==> src/rtl/exp_output_stage_p.sv <==
// exp_output_stage_p: 3-stage fixed-point product to IEEE-754 single converter
//   CLK, rst (async, active-low)
//   in_valid/in_ready             : operand handshake (FIXED_taylor_input, FIXED_e_input, exp_shift)
//   out_valid/out_ready           : result handshake (FLOAT_result_output, ovf, unf)
//   D_taylor_output               : upper FIX_W bits of the stage-1 product
module exp_output_stage_p #(
    parameter int FIX_W      = 26,
    parameter int EXP_W      = 9,
    parameter int ROUND_MODE = 1
) (
    input  logic             CLK,
    input  logic             rst,
    input  logic             in_valid,
    output logic             in_ready,
    input  logic [FIX_W-1:0] FIXED_taylor_input,
    input  logic [FIX_W-1:0] FIXED_e_input,
    input  logic [EXP_W-1:0] exp_shift,
    output logic             out_valid,
    input  logic             out_ready,
    output logic [31:0]      FLOAT_result_output,
    output logic             ovf,
    output logic             unf,
    output logic [FIX_W-1:0] D_taylor_output
);
    localparam int PW = 2 * FIX_W;
    localparam int LW = $clog2(PW);
    localparam int XW = EXP_W + 3;
    localparam int NW = PW + 25;

    logic             en;
    logic             v1_q, v1_d, v2_q, v2_d, v3_q, v3_d;
    logic [PW-1:0]    p1_q, p1_d, n2_q, n2_d;
    logic [EXP_W-1:0] k1_q, k1_d;
    logic [XW-1:0]    e2_q, e2_d, b;
    logic [LW-1:0]    pos;
    logic [NW-1:0]    ext;
    logic [22:0]      man;
    logic             grd, stk;
    logic [23:0]      mr;
    logic [31:0]      res_q, res_d;
    logic             ovf_q, ovf_d, unf_q, unf_d;

    always_comb begin
        en   = !v3_q || out_ready;
        v1_d = in_valid;
        v2_d = v1_q;
        v3_d = v2_q;
        k1_d = exp_shift;
        p1_d = PW'(FIXED_taylor_input) * PW'(FIXED_e_input);
        pos  = '0;
        for (int i = 0; i < PW; i++) pos = p1_q[i] ? LW'(i) : pos;
        // the leading one lands in the MSB; a zero product stays all-zero
        n2_d = p1_q << (LW'(PW - 1) - pos);
        e2_d = XW'(pos) - XW'(2 * (FIX_W - 2)) + XW'($signed(k1_q));
        // 25 zero bits on the right supply padding when the product is short
        ext  = {n2_q, 25'b0};
        man  = ext[NW-2 -: 23];
        grd  = ext[NW-25];
        stk  = |ext[NW-26:0];
        mr   = {1'b0, man} + 24'(ROUND_MODE == 1 && grd && (stk || man[0]));
        b    = e2_q + XW'(127) + XW'(mr[23]);
        ovf_d = ext[NW-1] && $signed(b) >= $signed(XW'(255));
        unf_d = ext[NW-1] && $signed(b) <= $signed(XW'(0));
        res_d = ovf_d ? 32'h7F80_0000 : (unf_d || !ext[NW-1]) ? 32'h0 : {1'b0, b[7:0], mr[22:0]};
    end

    always_ff @(posedge CLK or negedge rst) begin
        if (!rst) begin
            v1_q  <= 1'b0;
            v2_q  <= 1'b0;
            v3_q  <= 1'b0;
            p1_q  <= '0;
            k1_q  <= '0;
            n2_q  <= '0;
            e2_q  <= '0;
            res_q <= '0;
            ovf_q <= 1'b0;
            unf_q <= 1'b0;
        end else if (en) begin
            v1_q  <= v1_d;
            v2_q  <= v2_d;
            v3_q  <= v3_d;
            p1_q  <= p1_d;
            k1_q  <= k1_d;
            n2_q  <= n2_d;
            e2_q  <= e2_d;
            res_q <= res_d;
            ovf_q <= ovf_d;
            unf_q <= unf_d;
        end
    end

    assign in_ready            = en;
    assign out_valid           = v3_q;
    assign FLOAT_result_output = res_q;
    assign ovf                 = ovf_q;
    assign unf                 = unf_q;
    assign D_taylor_output     = p1_q[PW-1 -: FIX_W];
endmodule

==> config.mk <==
export PLATFORM = asap7
export DESIGN_NAME = exp_output_stage_p
export DESIGN_NICKNAME = d
export VERILOG_FILES = /design/src/rtl/exp_output_stage_p.sv
export SDC_FILE = /design/constraint.sdc
export NUM_CORES = 2
export LEC_CHECK = 0
export BUFFER_PORTS_ARGS = -buffer_cell BUFx4_ASAP7_75t_R
export CAP_MARGIN = 40
export CORE_UTILIZATION = 30
export CORNER = BC
export CTS_BUF_LIST = BUFx2_ASAP7_75t_R
export DETAILED_ROUTE_END_ITERATION = 10
export PLACE_DENSITY_LB_ADDON = 0.08
export SYNTH_ARGS = -nofsm -noshare
export SYNTH_HDL_FRONTEND = slang
export SYNTH_SLANG_ARGS = --single-unit
==> constraint.sdc <==
# times in ps, capacitances in fF
create_clock -name CLK -period 1340 [get_ports CLK]
set_input_delay 268 -clock CLK [delete_from_list [all_inputs] [get_ports CLK]]
set_output_delay 268 -clock CLK [all_outputs]
set_load 1 [all_outputs]
==> asap7_excerpts/config.mk <==
# Excerpt of asap7/config.mk
# A value set with ?= is a default, which the design's own settings replace.
export DONT_USE_CELLS          = *x1p*_ASAP7* *xp*_ASAP7*
export DONT_USE_CELLS          += SDF* ICG*
export PLACE_DENSITY ?= 0.60
export MIN_ROUTING_LAYER       ?= M2
export MIN_CLK_ROUTING_LAYER   ?= M4
export MAX_ROUTING_LAYER       ?= M7
==> asap7_excerpts/tech.lef <==
# Excerpt of asap7/lef/asap7_tech_1x_201209.lef
LAYER M1
  TYPE ROUTING ;
  DIRECTION VERTICAL ;
  PITCH 0.036 ;
  WIDTH 0.018 ;
END M1
LAYER M2
  TYPE ROUTING ;
  DIRECTION HORIZONTAL ;
  WIDTH 0.018 ;
  PITCH 0.045 0.036 ;
END M2
LAYER M3
  TYPE ROUTING ;
  DIRECTION VERTICAL ;
  PITCH 0.036 ;
  WIDTH 0.018 ;
END M3
LAYER M4
  TYPE ROUTING ;
  DIRECTION HORIZONTAL ;
  PITCH 0.048 ;
  WIDTH 0.024 ;
END M4
LAYER M5
  TYPE ROUTING ;
  DIRECTION VERTICAL ;
  PITCH 0.048 ;
  WIDTH 0.024 ;
END M5
LAYER M6
  TYPE ROUTING ;
  DIRECTION HORIZONTAL ;
  PITCH 0.064 ;
  WIDTH 0.032 ;
END M6
LAYER M7
  TYPE ROUTING ;
  DIRECTION VERTICAL ;
  PITCH 0.064 ;
  WIDTH 0.032 ;
  TYPE ROUTING ;
  DIRECTION VERTICAL ;
END M7
# Excerpt of asap7/lef/asap7sc7p5t_28_R_1x_220121a.lef
SITE asap7sc7p5t
  CLASS CORE ;
  SIZE 0.054 BY 0.270 ;
END asap7sc7p5t
==> asap7_excerpts/setRC.tcl <==
# Excerpt of asap7/setRC.tcl
# kohm/um and fF/um, for estimates until the routed wires are extracted.
set_layer_rc -layer M2 -resistance 4.62311E-02 -capacitance 1.84542E-01
set_layer_rc -layer M3 -resistance 3.63251E-02 -capacitance 1.53955E-01
set_layer_rc -layer M4 -resistance 2.03083E-02 -capacitance 1.89434E-01
set_layer_rc -layer M5 -resistance 1.93005E-02 -capacitance 1.71593E-01
set_layer_rc -layer M6 -resistance 1.18619E-02 -capacitance 1.76146E-01
set_layer_rc -layer M7 -resistance 1.25311E-02 -capacitance 1.47030E-01
set_wire_rc -signal -resistance 3.23151E-02 -capacitance 1.73323E-01
set_wire_rc -clock -resistance 5.13971E-02 -capacitance 1.44549E-01
==> asap7_excerpts/cells.lib <==
/* Parts of the Liberty data used for synthesis and timing (excerpt, values as in the source).
   Cells: for some kinds of gate, the type with the most total area after synthesis. Some cells of
   the worst setup path after layout are included. Delay tables are given for some arcs of that
   path, cut to the rows and columns near its slews and loads. Of an arc's conditions, only those
   that set its delay on the path are kept. The other tables are samples, cut to their first index
   points. All files have the units and conditions of the first. Other cells, attributes and tables
   are omitted. */
/* asap7/lib/NLDM/asap7sc7p5t_AO_RVT_FF_nldm_211120.lib.gz */
library (asap7sc7p5t_AO_RVT_FF_nldm_211120) {
  delay_model : table_lookup;
  capacitive_load_unit (1,ff);
  leakage_power_unit : "1pW";
  time_unit : "1ps";
  voltage_unit : "1V";
  nom_temperature : 0;
  nom_voltage : 0.77;
  operating_conditions (PVT_0P77V_0C) {
    process : 1;
    temperature : 0;
    voltage : 0.77;
  }
  lu_table_template (delay_template_7x7_x1) {
    variable_1 : input_net_transition;
    variable_2 : total_output_net_capacitance;
  }
  cell (AO32x1_ASAP7_75t_R) {
    area : 0.11664;
    pin (Y) {
      direction : output;
      function : "(A1 * A2 * A3) + (B1 * B2)";
      max_capacitance : 46.08;
      timing () {
        related_pin : "A2";
        timing_sense : positive_unate;
        timing_type : combinational;
        when : "(A1 * A3 * B1 * !B2)";
        cell_rise (delay_template_7x7_x1) {
          index_1 ("20, 40, 80");
          index_2 ("0.72, 1.44, 2.88, 5.76");
          values ( \
            "19.7303, 22.3629, 26.8521, 34.8816", \
            "22.6016, 25.279, 29.887, 37.9838", \
            "26.6787, 29.4315, 34.0463, 42.2271" \
          );
        }
      }
    }
    pin (A1) {
      direction : input;
      capacitance : 0.555933;
    }
    pin (A2) {
      direction : input;
      capacitance : 0.469737;
    }
    pin (A3) {
      direction : input;
      capacitance : 0.517448;
    }
    pin (B1) {
      direction : input;
      capacitance : 0.485909;
    }
    pin (B2) {
      direction : input;
      capacitance : 0.443089;
    }
  }
}
/* asap7/lib/NLDM/asap7sc7p5t_INVBUF_RVT_FF_nldm_220122.lib.gz */
library (asap7sc7p5t_INVBUF_RVT_FF_nldm_211120) {
  lu_table_template (delay_template_7x7_x1) {
    variable_1 : input_net_transition;
    variable_2 : total_output_net_capacitance;
  }
  cell (INVx1_ASAP7_75t_R) {
    area : 0.04374;
    leakage_power () {
      value : 32.6162;
    }
    pin (Y) {
      direction : output;
      function : "!A";
      max_capacitance : 46.08;
      timing () {
        related_pin : "A";
        timing_sense : negative_unate;
        timing_type : combinational;
        cell_fall (delay_template_7x7_x1) {
          index_1 ("80, 160");
          index_2 ("2.88, 5.76");
          values ( \
            "24.021, 35.6269", \
            "30.6629, 45.8437" \
          );
        }
      }
    }
    pin (A) {
      direction : input;
      capacitance : 0.683716;
    }
  }
}
/* asap7/lib/NLDM/asap7sc7p5t_SIMPLE_RVT_FF_nldm_211120.lib.gz */
library (asap7sc7p5t_SIMPLE_RVT_FF_nldm_250407) {
  lu_table_template (delay_template_7x7) {
    variable_1 : input_net_transition;
    variable_2 : total_output_net_capacitance;
  }
  power_lut_template (power_template_7x7) {
    variable_1 : input_transition_time;
    variable_2 : total_output_net_capacitance;
  }
  cell (AND2x2_ASAP7_75t_R) {
    area : 0.08748;
    cell_leakage_power : 91.3895;
    leakage_power () {
      value : 91.3895;
    }
    pin (Y) {
      direction : output;
      function : "(A * B)";
      max_capacitance : 92.16;
      timing () {
        related_pin : "B";
        timing_sense : positive_unate;
        timing_type : combinational;
        cell_fall (delay_template_7x7) {
          index_1 ("40, 80");
          index_2 ("1.44, 2.88");
          values ( \
            "23.5796, 25.9486", \
            "30.38, 32.9329" \
          );
        }
      }
      internal_power () {
        related_pin : "B";
        rise_power (power_template_7x7) {
          index_1 ("5, 10, 20");
          index_2 ("1.44, 2.88");
          values ( \
            "0.577474, 0.596758", \
            "0.568742, 0.585598", \
            "0.557753, 0.568179" \
          );
        }
      }
    }
    pin (A) {
      direction : input;
      capacitance : 0.565527;
    }
    pin (B) {
      direction : input;
      capacitance : 0.577011;
    }
  }
  cell (FAx1_ASAP7_75t_R) {
    area : 0.20412;
    cell_leakage_power : 145.43;
    leakage_power () {
      value : 145.43;
    }
    pin (CON) {
      direction : output;
      function : "(!A * !B) + (!A * !CI) + (!B * !CI)";
      max_capacitance : 46.08;
      internal_power () {
        related_pin : "CI";
        rise_power (power_template_7x7) {
          index_1 ("5, 10, 20");
          index_2 ("0.72, 1.44");
          values ( \
            "0.563796, 0.567679", \
            "0.555499, 0.561588", \
            "0.542444, 0.551325" \
          );
        }
      }
    }
    pin (SN) {
      direction : output;
      function : "(A * B * !CI) + (A * !B * CI) + (!A * B * CI) + (!A * !B * !CI)";
      max_capacitance : 46.08;
      timing () {
        related_pin : "B";
        timing_sense : non_unate;
        timing_type : combinational;
        cell_rise (delay_template_7x7) {
          index_1 ("10, 20");
          index_2 ("2.88, 5.76");
          values ( \
            "51.902, 86.2479", \
            "54.8594, 89.2784" \
          );
        }
      }
    }
    pin (A) {
      direction : input;
      capacitance : 2.04328;
    }
    pin (B) {
      direction : input;
      capacitance : 2.24198;
    }
    pin (CI) {
      direction : input;
      capacitance : 1.65129;
    }
  }
  cell (XNOR2x2_ASAP7_75t_R) {
    area : 0.16038;
    pin (Y) {
      direction : output;
      function : "(A * B) + (!A * !B)";
      max_capacitance : 92.16;
      timing () {
        related_pin : "A";
        timing_sense : non_unate;
        timing_type : combinational;
        cell_rise (delay_template_7x7) {
          index_1 ("10, 20");
          index_2 ("1.44, 2.88");
          values ( \
            "21.8907, 24.1635", \
            "23.9129, 26.1828" \
          );
        }
      }
    }
    pin (A) {
      direction : input;
      capacitance : 1.08224;
    }
    pin (B) {
      direction : input;
      capacitance : 1.01434;
    }
  }
}
/* asap7/lib/NLDM/asap7sc7p5t_SEQ_RVT_FF_nldm_220123.lib */
library (asap7sc7p5t_SEQ_RVT_FF_nldm_220123) {
  cell (DFFASRHQNx1_ASAP7_75t_R) {
    area : 0.37908;
    leakage_power () {
      value : 190.671;
    }
    pin (QN) {
      direction : output;
      function : "IQN";
      max_capacitance : 46.08;
    }
    pin (CLK) {
      direction : input;
      capacitance : 0.503152;
    }
    pin (D) {
      direction : input;
      capacitance : 0.623429;
    }
    pin (RESETN) {
      direction : input;
      capacitance : 0.802909;
    }
    pin (SETN) {
      direction : input;
      capacitance : 1.16446;
    }
    ff (IQN,IQNN) {
      clear : "!SETN";
      clocked_on : "CLK";
      next_state : "!D";
      preset : "!RESETN";
    }
  }
}
=== Word-level counts from Yosys, hierarchy flattened ===
Cells that the tools add are included.

* Shift operators: 1
* Mux-type cells: 53
* $add $sub $neg: 6
* Reductions and logical operators: 9
* Magnitude comparators: 2
* $mul: 1

{| class="wikitable"
|+ Operator list
! operator !! count
|-
| two-way mux 6 bit || 20
|-
| two-way mux 5 bit || 16
|-
| two-way mux 31 bit || 2
|-
| multiplier 26 x 26 -> 52 bit || 1
|-
| left shift 52 x 6 -> 52 bit || 1
|-
| two-way mux 4 bit || 8
|-
| OR reduction 27 bit || 1
|-
| adder 23 x 1 -> 24 bit || 1
|-
| adder 12 x 1 -> 12 bit || 1
|-
| adder 12 x 7 -> 12 bit, second input constant || 1
|-
| greater-or-equal comparator 12 x 9 -> 1 bit, second input constant || 1
|-
| <= comparator 12 x 1 -> 1 bit, second input constant || 1
|-
| two-way mux 3 bit || 4
|-
| adder 7 x 9 -> 10 bit || 1
|-
| subtractor 6 x 6 -> 7 bit, second input constant || 1
|-
| subtractor 6 bit, first input constant || 1
|-
| two-way mux 2 bit || 2
|-
| logical AND 1 bit || 3
|-
| logical OR 1 bit || 3
|-
| logical NOT 1 bit || 2
|-
| two-way mux 1 bit || 1
|}

* Input port bits: 65
* Output and inout port bits: 62
* Logic and storage cells: 82
* Register bits after elaboration: 162

=== Logic depth before layout (Yosys ltp) ===
* Depth after elaboration: 53
* Mapped depth: 33
* Mapped depth without buffers: 32

=== Worst setup path before layout ===
No wires, ideal clock.

* Path kind: input to register
* From: in FIXED_taylor_input[1]
* To: reg p1_q[48]
* Arrival: 1,009.5 ps
* Data required time: 1,325.3 ps
* Path buffers: 3
* Setup time: 14.7 ps
* Slack: 315.7 ps
* Stages on the path: 31
* Cell sequence: BUFx2 -> BUFx2 -> BUFx2 -> AND2x2 -> XNOR2x2 -> FAx1 -> INVx1 -> AND3x1 -> AO21x1 -> AO22x1 -> AO32x1 -> XOR2x2 -> XOR2x2 -> FAx1 -> OR4x1 -> AND2x2 -> OA211x2 -> AOI221x1 -> AO21x1 -> AO21x1 -> AO21x1 -> AO21x1 -> AO21x1 -> AO21x1 -> AO21x1 -> AO32x1 -> AOI211x1 -> OA21x2 -> OA21x2 -> XOR2x2 -> AO21x1

* Word-level cells in the longest chain between the ends: 1

{| class="wikitable"
|+ Ends and longest elaborated chain
! item !! RTL line !! RTL
|-
| from (decl) || 15 || <nowiki>input logic [FIX_W-1:0] FIXED_taylor_input,</nowiki>
|-
| multiplier 26 x 26 -> 52 bit || 49 || <nowiki>p1_d = PW'(FIXED_taylor_input) * PW'(FIXED_e_input);</nowiki>
|-
| to (signal assigned) || 83 || <nowiki>p1_q <= p1_d;</nowiki>
|-
| to (decl) || 32 || <nowiki>logic [PW-1:0] p1_q, p1_d, n2_q, n2_d;</nowiki>
|}

No other way between the ends.
A chain may end at the register's enable or synchronous reset.

=== Final worst setup path ===
* From: in FIXED_taylor_input[2]
* To: reg p1_q[48]

The elaborated chain is that of the path after synthesis.

=== The excerpt's cells in the synthesized netlist ===
{| class="wikitable"
|+ Cells by type
! cell !! count !! total area (sq um)
|-
| FAx1 || 565 || 115.328
|-
| AND2x2 || 706 || 61.761
|-
| DFFASRHQNx1 || 159 || 60.274
|-
| INVx1 || 1,098 || 48.027
|-
| XNOR2x2 || 145 || 23.255
|-
| AO32x1 || 39 || 4.549
|-
| other types (43) || 1,591 || 165.396
|-
| all cells || 4,303 || 478.588
|}

=== Slew, load and delay along the final worst setup path ===
Extracted parasitics: loads include the wires, and delays are computed at the effective capacitance, not at the whole load.

* Path kind: input to register
* Input arrival: 268.0 ps

{| class="wikitable"
|+ Arcs
! cell !! pins !! edges !! input wire delay (ps) !! slew at the input (ps) !! load capacitance (fF) !! cell delay (ps)
|-
| BUFx4 || A -> Y || fall -> fall || 0.1 || 0.2 || 24.25 || 24.7
|-
| AND2x2 || B -> Y || fall -> fall || 19.0 || 69.3 || 2.50 || 30.3
|-
| XNOR2x2 || A -> Y || fall -> rise || 0.1 || 11.8 || 1.19 || 21.8
|-
| XNOR2x2 || B -> Y || rise -> fall || 0.1 || 8.1 || 2.29 || 26.8
|-
| FAx1 || B -> SN || fall -> rise || 0.1 || 10.8 || 3.92 || 63.7
|-
| INVx1 || A -> Y || rise -> fall || 0.5 || 83.4 || 3.95 || 28.5
|-
| AND3x1 || C -> Y || fall -> fall || 0.4 || 38.8 || 0.70 || 19.7
|-
| AO21x1 || B -> Y || fall -> fall || 0.1 || 7.2 || 0.48 || 14.7
|-
| AO22x1 || B1 -> Y || fall -> fall || 0.0 || 7.8 || 0.54 || 18.1
|-
| AO32x1 || B1 -> Y || fall -> fall || 0.0 || 8.1 || 1.21 || 22.9
|-
| XOR2x2 || B -> Y || fall -> rise || 0.1 || 12.0 || 2.07 || 27.1
|-
| XOR2x2 || A -> Y || rise -> rise || 0.1 || 11.9 || 2.09 || 26.6
|-
| [6 not listed] || - || - || - || - || - || -
|-
| AO21x1 || A1 -> Y || rise -> rise || 0.4 || 22.8 || 2.73 || 20.8
|-
| AO21x1 || A1 -> Y || rise -> rise || 0.4 || 19.9 || 2.96 || 21.1
|-
| AO21x1 || A1 -> Y || rise -> rise || 0.4 || 21.2 || 2.46 || 19.9
|-
| AO21x1 || A1 -> Y || rise -> rise || 0.3 || 18.2 || 2.55 || 19.7
|-
| AO21x1 || A1 -> Y || rise -> rise || 0.4 || 18.7 || 2.63 || 20.0
|-
| AO21x1 || A1 -> Y || rise -> rise || 0.4 || 19.2 || 3.19 || 21.5
|-
| AO32x1 || A2 -> Y || rise -> rise || 0.5 || 22.6 || 1.74 || 23.6
|-
| AOI211x1 || A1 -> Y || rise -> fall || 0.2 || 16.0 || 0.77 || 13.4
|-
| OA21x2 || A1 -> Y || fall -> fall || 0.1 || 17.4 || 2.62 || 21.6
|-
| OA21x2 || A1 -> Y || fall -> fall || 0.2 || 11.3 || 1.14 || 17.8
|-
| XOR2x2 || B -> Y || fall -> rise || 0.0 || 7.3 || 0.75 || 23.2
|-
| AO21x1 || A2 -> Y || rise -> rise || 0.1 || 6.9 || 0.69 || 12.8
|}

* Arrival: 1,071.3 ps
* Data required time: 1,391.3 ps
* Slack: 319.9 ps

==> summary.txt <==
status: completed
first-pass GRT wire length: 19580 um
Synth Flop Type: DFFASRHQNx1
clk_skew: 7.948 ps
number of fill cells: 8233
Die Ht: 41.94 um
flops & latches, synth: 159
Area growth syn-to-layout: 3.092%
Netlist Area Pre-Place: 478.6 um2
multi-input logic area: 349.8 um2
Critical Path RT: 1391 ps
H-Tree Level Count: 4
initial drt markers: 769
Bufs on Longest Clock Path: 2
Crit. End Element: register
residual DRC count: 0
CTS Sinks: 159
Critical-path top delay cell: FAx1
CP Max Fanout: 28
Worst Path Buf+Inv: 2
Clock Tree Root: BUFx2
FF+latch area: 60.27 um2
vias in the first global route: 31771
post-DP HPWL: 10420 um
TritonCTS clock tree: built
worst min path class: register to register
Ports: 127
# port buffers: 125
syn_area_per_cell: 0.1112 um2
Setup CP Type: input port to register
Routed WL: 12990 um
Hold Fails Final Rpt: 0
f_max: 0.9803 GHz
RSZ-0062 raised after global routing: no
cell type with the largest total area after synthesis: FAx1
Final Slew Violations: 0
total CTS buffers: 17
Initial Util: 30.22%
slew margin rel.: 13.91%
via count: 33507
Post-Synthesis Cells: 4303
GPL Wtd Cong: 0.5852
vias per std cell: 7.094
Max-Cap Viols: 0
clock latency on the worst-skew pair: 70 ps
final worst path period need: 1020 ps
Crit path max-delay family: compound AO/OA/AOI/OAI gates
total negative slack: 0 ps
Most Frequent Cell on Critical Path: AO21x1
drt pass-1 iters: 5
global route overflow: 0
register area share after synthesis: 12.59%
worst-margin pin slew: 275.5 ps
chip width: 41.94 um
fin crit share: 76.13%
top-count cell post-synth: INVx1
Tot GR Track Use: 8.947%
Yosys warning total: 1
WP data arrival: 1071 ps
core footprint: 0.001584 mm2
top cells by count, synth: INVx1, AND2x2, FAx1, BUFx2, NAND2x1
Routed wire per std cell: 2.750 um
Synth cell types: 49
Max stage delay on crit path: 91 ps
Routed Antenna Nets: 0
clock-pin slew on the worst setup and hold paths: 33 ps
critical path startpoint category: input port
synth top area cells: FAx1, AND2x2, DFFASRHQNx1
share of layout cells above drive strength 1: 33.57%
Setup Fix Bufs, Post-CTS: 0
fin nets: 4972
Synth top area share: 24.10%
# resized after CTS: 0
Setup Viol. Count Final: 0
asr flop ratio synth: 100.0%
Die ar.: 0.001759 mm2
largest net degree at the start of global routing: 94
CTS Hold Buffers Added: 0
ant diodes: 0
row count: 147
-- layout make-up --
cell class	instances	share of cell area (%)
timing repair buffer	140	3.070
tie	160	1.418
sequential	159	12.22
clock inverter	11	0.1625
multi-input combinational	2765	70.90
inverter	1099	9.752
clock buffer	21	0.3103
tap	368	2.175
-- cell families after synthesis --
kind of cell / count (synthesis) / synth area share, %
xor+xnor: 246 / 8.247
buf+inv: 1377 / 14.31
other cells: 2 / 0.01828
flops: 159 / 12.59
simple gates: 1295 / 24.06
compound gates: 591 / 14.81
fa+ha+maj: 633 / 25.96
-- through the flow --
step | instance area (um2) | std cells | hold slack [ps] | setup slack, ps | utilization, %
after global placement | 489.9 | 4687 | 37.68 | 260.7 | 30.93
final | 493.4 | 4723 | 37.13 | 319.9 | 31.15
after detailed placement | 490.7 | 4690 | 37.42 | 256.0 | 30.98
after global routing | 493.4 | 4723 | 38.96 | 301.2 | 31.15
after floorplan | 485.5 | 4461 | 35.57 | 315.7 | -
after CTS | 493.1 | 4722 | 37.91 | 328.7 | 31.13
-- routing by layer --
metal  wire (um)  global-route usage [%]
M7             0                       0
M4           507                   1.028
M5           151                  0.9346
M3          6669                   18.99
M6             0                       0
M2          5661                   22.25
-- registers in the layout, summed over array words and instances (netlist names) --
signal and flops:
n2_q 52, p1_q 52, FLOAT_result_output 31, e2_q 10
k1_q 9, out_valid 1, ovf 1, unf 1
v1_q 1, v2_q 1
-- cells in the final DEF (no fill, tap or decap), types with 4 or more instances in the layout --
cell	count
AO32x1	39
MAJx2	68
AOI211x1	12
INVx1	1097
INVx3	6
AO31x2	4
BUFx3	7
OAI21x1	33
OAI22x1	16
OR4x1	16
OR2x2	55
OA21x2	85
INVx2	5
BUFx6f	4
AOI21x1	39
NOR2x1	99
NAND2x1	173
OA211x2	73
AOI22x1	7
OR5x1	6
AO221x1	75
OA31x2	5
BUFx2	21
TIEHIx1	159
AND5x1	5
OA22x2	8
AND4x1	26
XOR2x2	100
AO21x1	153
NOR3x1	5
AO211x2	18
AND3x1	133
AO33x2	9
DFFASRHQNx1	159
AND2x2	706
OR3x1	62
FAx1	565
XNOR2x2	145
BUFx4	125
AO22x1	8
-- path summary, 6_finish.rpt --
| check | from | to | slack (ps) | cells past startpoint |
|---|---|---|---|---|
| worst max register to register | p1_q[3] | n2_q[35] | 644 | 22 |
| worst max-delay path | FIXED_taylor_input[2] | p1_q[48] | 320 | 30 |
| worst min-delay path | v2_q | out_valid | 37 | 1 |
| min in group asynchronous | rst | ovf | 200 | 1 |
| max in group asynchronous | rst | FLOAT_result_output[10] | 991 | 3 |
| worst min register to register | v2_q | out_valid | 37 | 1 |
Power is not shown: default switching activity piles up to over one toggle a cycle in this logic, so the estimate is an artifact.
